File: config.mk
export PLATFORM = ihp-sg13g2
export DESIGN_NAME = serial_rx
export DESIGN_NICKNAME = d
export VERILOG_FILES = /design/src/rtl/serial_rx.sv
export SDC_FILE = /design/constraint.sdc
export NUM_CORES = 1
export LEC_CHECK = 0
export BUFFER_PORTS_ARGS = -buffer_cell sg13g2_buf_2
export CAP_MARGIN = 5
export CELL_PAD_IN_SITES_DETAIL_PLACEMENT = 1
export CELL_PAD_IN_SITES_GLOBAL_PLACEMENT = 1
export CORE_MARGIN = 30
export CORE_UTILIZATION = 30
export CTS_CLUSTER_SIZE = 5
export DETAILED_ROUTE_END_ITERATION = 10
export GPL_ROUTABILITY_DRIVEN = 0
export PLACE_DENSITY = 0.53
export SLEW_MARGIN = 40
export SYNTH_ARGS = -nofsm -noshare
export SYNTH_HDL_FRONTEND = slang
export SYNTH_SLANG_ARGS = --single-unit
File: constraint.sdc
create_clock -name clk -period 1.12 [get_ports clk]
set_clock_uncertainty 0.15 [all_clocks]
set_input_delay 0.224 -clock clk [delete_from_list [all_inputs] [get_ports clk]]
set_output_delay 0.224 -clock clk [all_outputs]
set_load 0.05 [all_outputs]
File: src/rtl/serial_rx.sv
// rtl/serial_rx.sv - start/data/stop serial line receiver, centre-sampled, LSB first
// Two-flop synchronizer feeds a single-process FSM; valid/frame_err are one-cycle pulses.
module serial_rx #(
  parameter int CLKS_PER_BIT = 4,
  parameter int DATA_BITS    = 8
) (
  input  logic                 clk,
  input  logic                 reset_n,
  input  logic                 rx,
  output logic [DATA_BITS-1:0] data,
  output logic                 valid,
  output logic                 frame_err,
  output logic                 busy
);

  localparam int HALF = CLKS_PER_BIT / 2;
  localparam int CW   = $clog2(CLKS_PER_BIT);
  localparam int BW   = $clog2(DATA_BITS + 1);
  localparam logic [CW-1:0] CNT_LAST = CW'(CLKS_PER_BIT - 1);
  localparam logic [CW-1:0] CNT_HALF = CW'(HALF - 1);
  localparam logic [BW-1:0] BIT_LAST = BW'(DATA_BITS - 1);

  typedef enum logic [1:0] {IDLE, START, DATA, STOP} state_t;

  state_t               state;
  logic                 sync1;
  logic                 sync2;
  logic                 rx_s;
  logic [CW-1:0]        clk_cnt;
  logic [BW-1:0]        bit_cnt;
  logic [DATA_BITS-1:0] shreg;
  logic [DATA_BITS-1:0] shift_next;

  assign rx_s = sync2;

  // New bit enters at the MSB so the first received bit ends up in bit 0.
  always_comb begin
    shift_next                = shreg >> 1;
    shift_next[DATA_BITS-1]   = rx_s;
  end

  always_ff @(posedge clk or negedge reset_n) begin
    if (!reset_n) begin
      sync1     <= 1'b1;
      sync2     <= 1'b1;
      state     <= IDLE;
      clk_cnt   <= '0;
      bit_cnt   <= '0;
      shreg     <= '0;
      data      <= '0;
      valid     <= 1'b0;
      frame_err <= 1'b0;
      busy      <= 1'b0;
    end else begin
      sync1     <= rx;
      sync2     <= sync1;
      valid     <= 1'b0;
      frame_err <= 1'b0;
      case (state)
        IDLE: begin
          clk_cnt <= '0;
          if (!rx_s) begin
            state <= START;
            busy  <= 1'b1;
          end
        end
        START: begin
          if (clk_cnt == CNT_HALF) begin
            clk_cnt <= '0;
            bit_cnt <= '0;
            if (!rx_s) begin
              state <= DATA;
            end else begin
              state <= IDLE;
              busy  <= 1'b0;
            end
          end else begin
            clk_cnt <= clk_cnt + CW'(1);
          end
        end
        DATA: begin
          if (clk_cnt == CNT_LAST) begin
            clk_cnt <= '0;
            shreg   <= shift_next;
            if (bit_cnt == BIT_LAST) begin
              bit_cnt <= '0;
              state   <= STOP;
            end else begin
              bit_cnt <= bit_cnt + BW'(1);
            end
          end else begin
            clk_cnt <= clk_cnt + CW'(1);
          end
        end
        STOP: begin
          // Leaving at mid-stop-bit lets a start bit right after it be caught.
          if (clk_cnt == CNT_LAST) begin
            clk_cnt <= '0;
            state   <= IDLE;
            busy    <= 1'b0;
            if (rx_s) begin
              data  <= shreg;
              valid <= 1'b1;
            end else begin
              frame_err <= 1'b1;
            end
          end else begin
            clk_cnt <= clk_cnt + CW'(1);
          end
        end
        default: begin
          state <= IDLE;
          busy  <= 1'b0;
        end
      endcase
    end
  end

endmodule

==> flow_summary.json, run 1 <==
{
  "critPathSlowestCell": "dfrbpq_1",
  "wl_um": 3394,
  "power_density_nw_per_um2": 1140,
  "wl_metal3_um": 1564,
  "tritoncts": "built",
  "hold_path.class": "register to register",
  "cp.arrival_ns": 1.00,
  "r2r_slack_ns": 0.08,
  "setup_viol_count_final": 0,
  "slowest_delay_ns": 0.19,
  "syn_avg_cell_area_um2": 23.09,
  "clk_pin_slew_worst_paths_ns": 0.04,
  "rsz0062_at_grt": "no",
  "drv_cap": 0,
  "layout-drive-gt1-share_pct": 24.24,
  "synth_area_leaders": "dfrbpq_1 (65%), mux2_1 (13%), a21oi_1 (2.9%)",
  "setup_ws_ns": 0.07602,
  "slew_viol_final": 0,
  "fanout_violations": 0,
  "ios": 14,
  "yosysSeqAreaShare_pct": 64.77,
  "syn-num-nets": 98,
  "cts.sinks": 29,
  "grt.overflow.total": 0,
  "antenna_found_initial": 0,
  "end_kind": "register",
  "ys_types": 24,
  "wl_metal4_um": 20,
  "critPathLaunchType": "register",
  "vias_per_cell": 5.811,
  "final.period_utilization_pct": 93.21,
  "die_h_um": 145.5,
  "grt_max_degree": 9,
  "clock_path_buffers": 2,
  "syn_area_um2": 2194,
  "syn_inst": 95,
  "synth_top_area_cell": "dfrbpq_1",
  "synthToLayoutAreaGrowth_pct": 17.70,
  "final_nets": 134,
  "drt-pass1-iter-count": 3,
  "cp-endpoint": "shreg[1]",
  "post-route-min-period_ns": 1.044,
  "worstPathCellList": "nand3_1 -> buf_2 -> nor2_2 -> buf_8 -> mux2_1",
  "critPathTopFamily": "buffers and inverters",
  "worst_pin_slew_ns": 0.1570,
  "hold_viol": 0,
  "cts_buffers": 9,
  "initial_core_util_pct": 31.05,
  "antenna_cells": 0,
  "synth_top_area_share_pct": 64.77,
  "drc": 0,
  "r2r_cells": 5,
  "wire_per_inst_um": 25.71,
  "hpwlAfterDp_um": 2589,
  "cts-root-buf": "buf_4",
  "slew_headroom_pct": 93.74,
  "track_usage_pct": 2.450,
  "rr_startpoint": "clk_cnt[1]",
  "r2r_end": "shreg[1]",
  "crit_fanout": 8,
  "wl_metal2_um": 1809,
  "p_leak_nw": 282.8,
  "io_buffer_count": 13,
  "cp-startpoint": "clk_cnt[1]",
  "status": "finished, final reports clean",
  "clk_latency_ns": 0.22,
  "rows": 22,
  "holdWs_ns": 0.04458,
  "die_w_um": 145.5,
  "ys_warn_count": 1,
  "drt_iter0_drc": 32,
  "worst-path-buf-inv": 2,
  "final_util_pct": 36.54,
  "ctsHtreeMaxLevel": 3,
  "max_freq_ghz": 0.9579,
  "dieArea_um2": 21170,
  "peakVddDrop_mv": 5.509,
  "tapCellCount": 0,
  "ys_ff_latch": 29,
  "grt_pass1_wl_um": 5500,
  "cp.depth": 5,
  "criticalPathCategory": "register to register",
  "pre_cts_ws_ns": 0.02020,
  "drtAntennaViolNets": 0,
  "core_um2": 7065,
  "grt_pass1_vias": 893,
  "worst_ep_required_time_ns": 1.07,
  "num_vias": 767
}
what timing repair did:
action,CTS,global route
resized for setup,1,1
hold buffers,1,0
setup buffers,0,0
hold endpoints to repair,1,0
endpoints found under the setup margin,1,1
state kept, by name, indices dropped and copies added, names as in the netlist:
register and flops:
clk_cnt 2, frame_err 1, valid 1, data 8, rx_s 1, shreg 8, state 2, busy 1
bit_cnt 4, sync1 1
synthesized netlist by cell type:
library cell,count
dfrbpq_1,29
mux2_1,16
a21oi_1,7
inv_1,7
a22oi_1,4
nand2_1,4
nor3_1,4
nor2b_1,3
and2_1,2
nand3_1,2
nand3b_1,2
nor2_1,2
o21ai_1,2
a221oi_1,1
and3_1,1
buf_1,1
buf_4,1
buf_8,1
nor2_2,1
nor3_2,1
or2_1,1
or3_1,1
or4_1,1
xor2_1,1
metrics by stage:
| stage | setup TNS, ns | power [W] | cells | cell area [um^2] |
|---|---|---|---|---|
| 3_5_place_dp | 0 | 0.002416 | 119 | 2413 |
| 6_report | 0 | 0.002943 | 132 | 2582 |
| 4_1_cts | 0 | 0.002971 | 132 | 2578 |
| 5_1_grt | 0 | 0.003101 | 132 | 2582 |
| 3_3_place_gp | 0 | 0.002420 | 119 | 2413 |
| 2_1_floorplan | -0.1689 | 0.002229 | 95 | 2194 |
how the worst min path moves through the flow:
stage | startpoint | endpoint | slack (ns) | cells past startpoint
global placement | sync1 | rx_s | 0.04 | 0
finish | sync1 | rx_s | 0.04 | 0
global route | sync1 | rx_s | 0.05 | 0
floorplan | sync1 | rx_s | 0.03 | 0
detailed placement | sync1 | rx_s | 0.04 | 0
CTS | sync1 | rx_s | 0.05 | 0
layer usage:
| layer | GRT usage, % | vias up | share of wire, % |
|---|---|---|---|
| Metal1 | - | 430 | - |
| Metal2 | 6.171 | 335 | 53 |
| Metal3 | 3.881 | 2 | 46 |
| Metal4 | 0 | 0 | 0.59 |
| Metal5 | 0 | - | 0 |
power breakdown:
group / total, W / switching (W) / internal (W)
logic: 0.000649 / 0.000375 / 0.000274
clock network: 0.000542 / 0.000241 / 0.000301
registers: 0.00175 / 0.0000753 / 0.00168
logic make-up (layout without fill, tap and decap cells):
group | Yosys count | count (layout) | synth area share (%)
AO/OA/AOI/OAI | 14 | 14 | 6.362
XOR/XNOR | 1 | 1 | 0.6617
buffers and inverters | 10 | 47 | 3.805
AND/OR/NAND/NOR | 25 | 25 | 11.17
flip-flops | 29 | 29 | 64.77
multiplexers | 16 | 16 | 13.23
cells in the final DEF, fill, tap and decap left out, types with 3 or more instances in the layout:
| cell | netlist | layout |
|---|---|---|
| a21oi_1 | 7 | 7 |
| a22oi_1 | 4 | 4 |
| buf_1 | 1 | 7 |
| buf_2 | 0 | 17 |
| buf_4 | 1 | 10 |
| dfrbpq_1 | 29 | 29 |
| inv_1 | 7 | 10 |
| mux2_1 | 16 | 16 |
| nand2_1 | 4 | 3 |
| nor2b_1 | 3 | 3 |
| nor3_1 | 4 | 4 |
cell type report:
class                      instances  area (um^2)
clock inverter                     3        16.33
inverter                           7        38.10
clock buffer                       9        130.6
fill                             481         4483
timing repair buffer              28        283.0
sequential                        29         1421
multi-input combinational         56        693.1
Power figures use the tool's default switching activity.
==> run 2, diff against run 1 <==
--- a/config.mk
+++ b/config.mk
@@ -15,6 +15,7 @@
 export DETAILED_ROUTE_END_ITERATION = 10
 export GPL_ROUTABILITY_DRIVEN = 0
 export PLACE_DENSITY = 0.53
+export REMOVE_ABC_BUFFERS = 1
 export SLEW_MARGIN = 40
 export SYNTH_ARGS = -nofsm -noshare
 export SYNTH_HDL_FRONTEND = slang
==> run 2 against run 1 <==
  * Combinational power up 3%
  * Utilization increased by 0.15 points
  * Sequential cell count stayed put
  * Worst hold slack better by 0.0050 ns
  * Clock-buffer cell count is the same
  * Critical endpoint is now data[6]
  * Critical path depth shrank 1
  * Global-route usage up 0.18 points
==> flow_summary.json, run 2 (synthesized netlist as in run 1, its figures left out) <==
{
  "clock_path_buffers": 2,
  "rsz0062_at_grt": "no",
  "die_h_um": 145.5,
  "layout-drive-gt1-share_pct": 23.66,
  "grt_pass1_wl_um": 5925,
  "track_usage_pct": 2.625,
  "grt_max_degree": 9,
  "worst_pin_slew_ns": 0.2046,
  "slew_viol_final": 0,
  "wire_per_inst_um": 27.91,
  "post-route-min-period_ns": 1.059,
  "hold_viol": 0,
  "cts.sinks": 29,
  "criticalPathCategory": "register to register",
  "ctsHtreeMaxLevel": 3,
  "power_density_nw_per_um2": 1146,
  "antenna_found_initial": 0,
  "worst_ep_required_time_ns": 1.07,
  "antenna_cells": 0,
  "core_um2": 7065,
  "fillers": 489,
  "final.period_utilization_pct": 94.52,
  "drtAntennaViolNets": 0,
  "mostFrequentLayoutCell": "dfrbpq_1",
  "slew_headroom_pct": 91.84,
  "final_cell_mix": "dfrbpq_1 (29), mux2_1 (16), buf_2 (14)",
  "hold_path.class": "register to register",
  "drt-pass1-iter-count": 4,
  "p_leak_nw": 280.1,
  "cts-root-buf": "buf_4",
  "final_util_pct": 36.70,
  "tapCellCount": 0,
  "setup_viol_count_final": 0,
  "tritoncts": "built",
  "drc": 0,
  "vias_per_cell": 6.229,
  "final_cells": 131,
  "status": "finished, final reports clean",
  "final_nets": 133,
  "cts_buffers": 9,
  "grt.overflow.total": 0,
  "dpl.cell_count": 117,
  "rows": 22,
  "drv_cap": 0,
  "wl_um": 3656,
  "cp.arrival_ns": 1.01,
  "ios": 14,
  "clk_pin_slew_worst_paths_ns": 0.04,
  "max_freq_ghz": 0.9446,
  "grt_pass1_vias": 919,
  "top_regs": "data (8), shreg (8), bit_cnt (4)",
  "crit_fanout": 8,
  "dieArea_um2": 21170,
  "peakVddDrop_mv": 4.350,
  "die_w_um": 145.5,
  "critPathLaunchType": "register",
  "initial_core_util_pct": 31.05,
  "drt_iter0_drc": 32,
  "io_buffer_count": 13,
  "fanout_violations": 0,
  "synthToLayoutAreaGrowth_pct": 18.20,
  "num_vias": 816,
  "hpwlAfterDp_um": 2700,
  "clk_latency_ns": 0.22,
  "end_kind": "register"
}
## run 2: cell count changes in the layout (fill, tap and decap cells not counted), sizes merged
cell	delta
buf	-1
## run 2: critical path, stage by stage (launching register included)
cell      delay [ns]
dfrbpq_1        0.22
inv_1           0.12
nor3_2          0.17
buf_8           0.13
mux2_1          0.16
## run 2: area by class of cell
cell class | count | area, um^2 | area share (%)
multi-input combinational | 56 | 693.1 | 26.73
clock inverter | 3 | 16.33 | 0.6298
clock buffer | 9 | 130.6 | 5.038
timing repair buffer | 27 | 293.9 | 11.34
inverter | 7 | 38.10 | 1.470
sequential | 29 | 1421 | 54.79
## run 2: worst paths after layout
check / from / to / slack [ns] / depth (start not counted)
max in group asynchronous: reset_n / rx_s / 0.46 / 2
min reg2reg: sync1 / rx_s / 0.05 / 0
max reg2reg: state[0] / data[6] / 0.06 / 4
min: sync1 / rx_s / 0.05 / 0
min in group asynchronous: reset_n / sync1 / 0.09 / 1
max: state[0] / data[6] / 0.06 / 4
## run 2: repair_timing
item	4_1_cts	5_1_grt
setup buffers	0	1
gates resized for setup	0	3
hold endpoints to repair	1	0
endpoints found under the setup margin	0	10
hold buffers	1	0
## run 2: per-layer routing
| layer | vias up | wire, um | track usage [%] | part of all wire [%] |
|---|---|---|---|---|
| Metal5 | - | 0 | 0 | 0 |
| Metal1 | 434 | - | - | - |
| Metal3 | 4 | 1589 | 4.193 | 43 |
| Metal2 | 378 | 2034 | 6.571 | 56 |
| Metal4 | 0 | 33 | 0 | 0.90 |
## run 2: report_power, final
group / internal [W] / switching (W)
Combinational: 0.000281 / 0.000387
Clock: 0.000301 / 0.000246
Sequential: 0.00168 / 0.0000800
Total: 0.00226 / 0.000713
## run 2: metrics by stage
step | total power, W | instance area (um^2) | setup TNS (ns) | worst slack (ns) | hold slack [ns]
after floorplan | 0.002180 | 2148 | -1.466 | -0.1383 | 0.03358
after global placement | 0.002403 | 2397 | 0 | 0.02077 | 0.03899
after detailed placement | 0.002416 | 2397 | 0 | 0.02872 | 0.04086
after CTS | 0.002977 | 2560 | 0 | 0.009277 | 0.04983
final | 0.002971 | 2593 | 0 | 0.06137 | 0.04959
after global routing | 0.003124 | 2593 | 0 | 0.006999 | 0.05263
==> run 3, diff against run 2 <==
--- a/config.mk
+++ b/config.mk
@@ -15,6 +15,7 @@
 export DETAILED_ROUTE_END_ITERATION = 10
 export GPL_ROUTABILITY_DRIVEN = 0
 export PLACE_DENSITY = 0.53
+export RECOVER_POWER = 100
 export REMOVE_ABC_BUFFERS = 1
 export SLEW_MARGIN = 40
 export SYNTH_ARGS = -nofsm -noshare
==> run 3 against run 2 <==
  * Combinational power is 3% lower
  * Global-route usage stayed put
  * Routed wire length is 0.66% lower
  * Sequential share of layout area is 1.0 points higher
  * Critical path depth stayed put
  * Setup slack better by 0.0072 ns
  * Largest power group unchanged
  * Total power is 0.67% lower
  * Cell count stayed put
  * First-iteration DRC count is 25% higher
==> flow_summary.json, run 3 (synthesized netlist as in run 1, its figures left out) <==
{
  "antenna_found_initial": 0,
  "r2r_cells": 4,
  "end_kind": "register",
  "drv_cap": 0,
  "critPathSlowestCell": "dfrbpq_1",
  "cts.sinks": 29,
  "wl_um": 3632,
  "initial_core_util_pct": 31.05,
  "pre_cts_ws_ns": 0.02872,
  "final_cell_mix": "dfrbpq_1 (29), buf_1 (22), mux2_1 (16)",
  "worstPathCellList": "inv_1 -> nor3_2 -> buf_8 -> mux2_1",
  "vias_per_cell": 6.244,
  "grt_pass1_wl_um": 5925,
  "final.period_utilization_pct": 93.88,
  "die_h_um": 145.5,
  "slowest_delay_ns": 0.22,
  "cp-endpoint": "data[6]",
  "criticalPathCategory": "register to register",
  "multi_input_area_um2": 693.1,
  "antenna_cells": 0,
  "p_total_w": 0.002951,
  "rows": 22,
  "layout-drive-gt1-share_pct": 12.21,
  "cp-startpoint": "state[0]",
  "fillers": 495,
  "peakVddDrop_mv": 4.968,
  "tritoncts": "built",
  "hold_viol": 0,
  "wire_per_inst_um": 27.73,
  "core_um2": 7065,
  "holdWs_ns": 0.04973,
  "r2r_slack_ns": 0.07,
  "setup_ws_ns": 0.06859,
  "die_w_um": 145.5,
  "tapCellCount": 0,
  "worst-path-buf-inv": 2,
  "crit_fanout": 8,
  "ff_latch_area_um2": 1421,
  "clock_path_buffers": 2,
  "ctsHtreeMaxLevel": 3,
  "r2r_end": "data[6]",
  "cp.depth": 4,
  "drtAntennaViolNets": 0,
  "p_leak_nw": 280.6,
  "grt_pass1_vias": 919,
  "rsz0062_at_grt": "no",
  "hpwlAfterDp_um": 2700,
  "track_usage_pct": 2.625,
  "worst_pin_slew_ns": 0.2345,
  "totalNegativeSetupSlack_ns": 0,
  "final_nets": 133,
  "final_util_pct": 36.03,
  "worst_ep_required_time_ns": 1.07,
  "dieArea_um2": 21170,
  "critPathTopFamily": "buffers and inverters",
  "grt.overflow.total": 0,
  "rr_startpoint": "state[0]",
  "status": "finished, final reports clean",
  "synthToLayoutAreaGrowth_pct": 16.05,
  "cts-root-buf": "buf_4",
  "num_vias": 818,
  "drt-pass1-iter-count": 4,
  "drc": 0,
  "post-route-min-period_ns": 1.051,
  "power_density_nw_per_um2": 1159,
  "critPathLaunchType": "register",
  "io_buffer_count": 13,
  "cp.arrival_ns": 1.00,
  "slew_headroom_pct": 90.65,
  "drt_iter0_drc": 40,
  "slew_viol_final": 0,
  "grt_max_degree": 9,
  "top_regs": "data (8), shreg (8), bit_cnt (4)",
  "cts_buffers": 9,
  "mostFrequentLayoutCell": "dfrbpq_1",
  "clk_latency_ns": 0.22,
  "ios": 14,
  "setup_viol_count_final": 0,
  "fanout_violations": 0,
  "max_freq_ghz": 0.9511,
  "hold_path.class": "register to register",
  "clk_pin_slew_worst_paths_ns": 0.04
}
[run 3: cell count changes in the layout (fill, tap and decap cells not counted)]
cell,change
buf_4,-1
buf_2,-13
buf_1,+15
buf_8,-1
[run 3: cell type report]
cell class,instances,area share [%]
clock buffers,9,5.132
clock inverters,3,0.6415
inverters,7,1.497
multi-input cells,56,27.23
flip-flops and latches,29,55.81
repair buffers,27,9.694
[run 3: metal layers]
metal   vias to the layer above  wire [um]  track usage, %
Metal1                      435          -               -
Metal2                      377       1990           6.571
Metal3                        6       1603           4.193
Metal4                        0         38               0
Metal5                        -          0               0
[run 3: worst min-delay path by stage]
stage                     slack, ns   end  cells after the start   from
final                          0.05  rx_s                      0  sync1
after global routing           0.05  rx_s                      0  sync1
after CTS                      0.05  rx_s                      0  sync1
after detailed placement       0.04  rx_s                      0  sync1
after global placement         0.04  rx_s                      0  sync1
after floorplan                0.03  rx_s                      0  sync1
[run 3: what timing repair did]
item,4_1_cts,5_1_grt
endpoints found under the hold margin,1,0
setup buffers,0,1
gates resized for setup,0,3
endpoints found under the setup margin,0,10
hold buffers,1,0
[run 3: metrics by stage]
step / cells / instance area (um^2)
2_1_floorplan: 92 / 2148
5_1_grt: 131 / 2546
4_1_cts: 130 / 2560
3_3_place_gp: 117 / 2397
3_5_place_dp: 117 / 2397
6_report: 131 / 2546
[run 3: power breakdown]
| group | internal (W) | switching (W) |
|---|---|---|
| Combinational | 0.000264 | 0.000387 |
| Clock | 0.000301 | 0.000244 |
| Sequential | 0.00168 | 0.0000797 |
| Total | 0.00224 | 0.000710 |
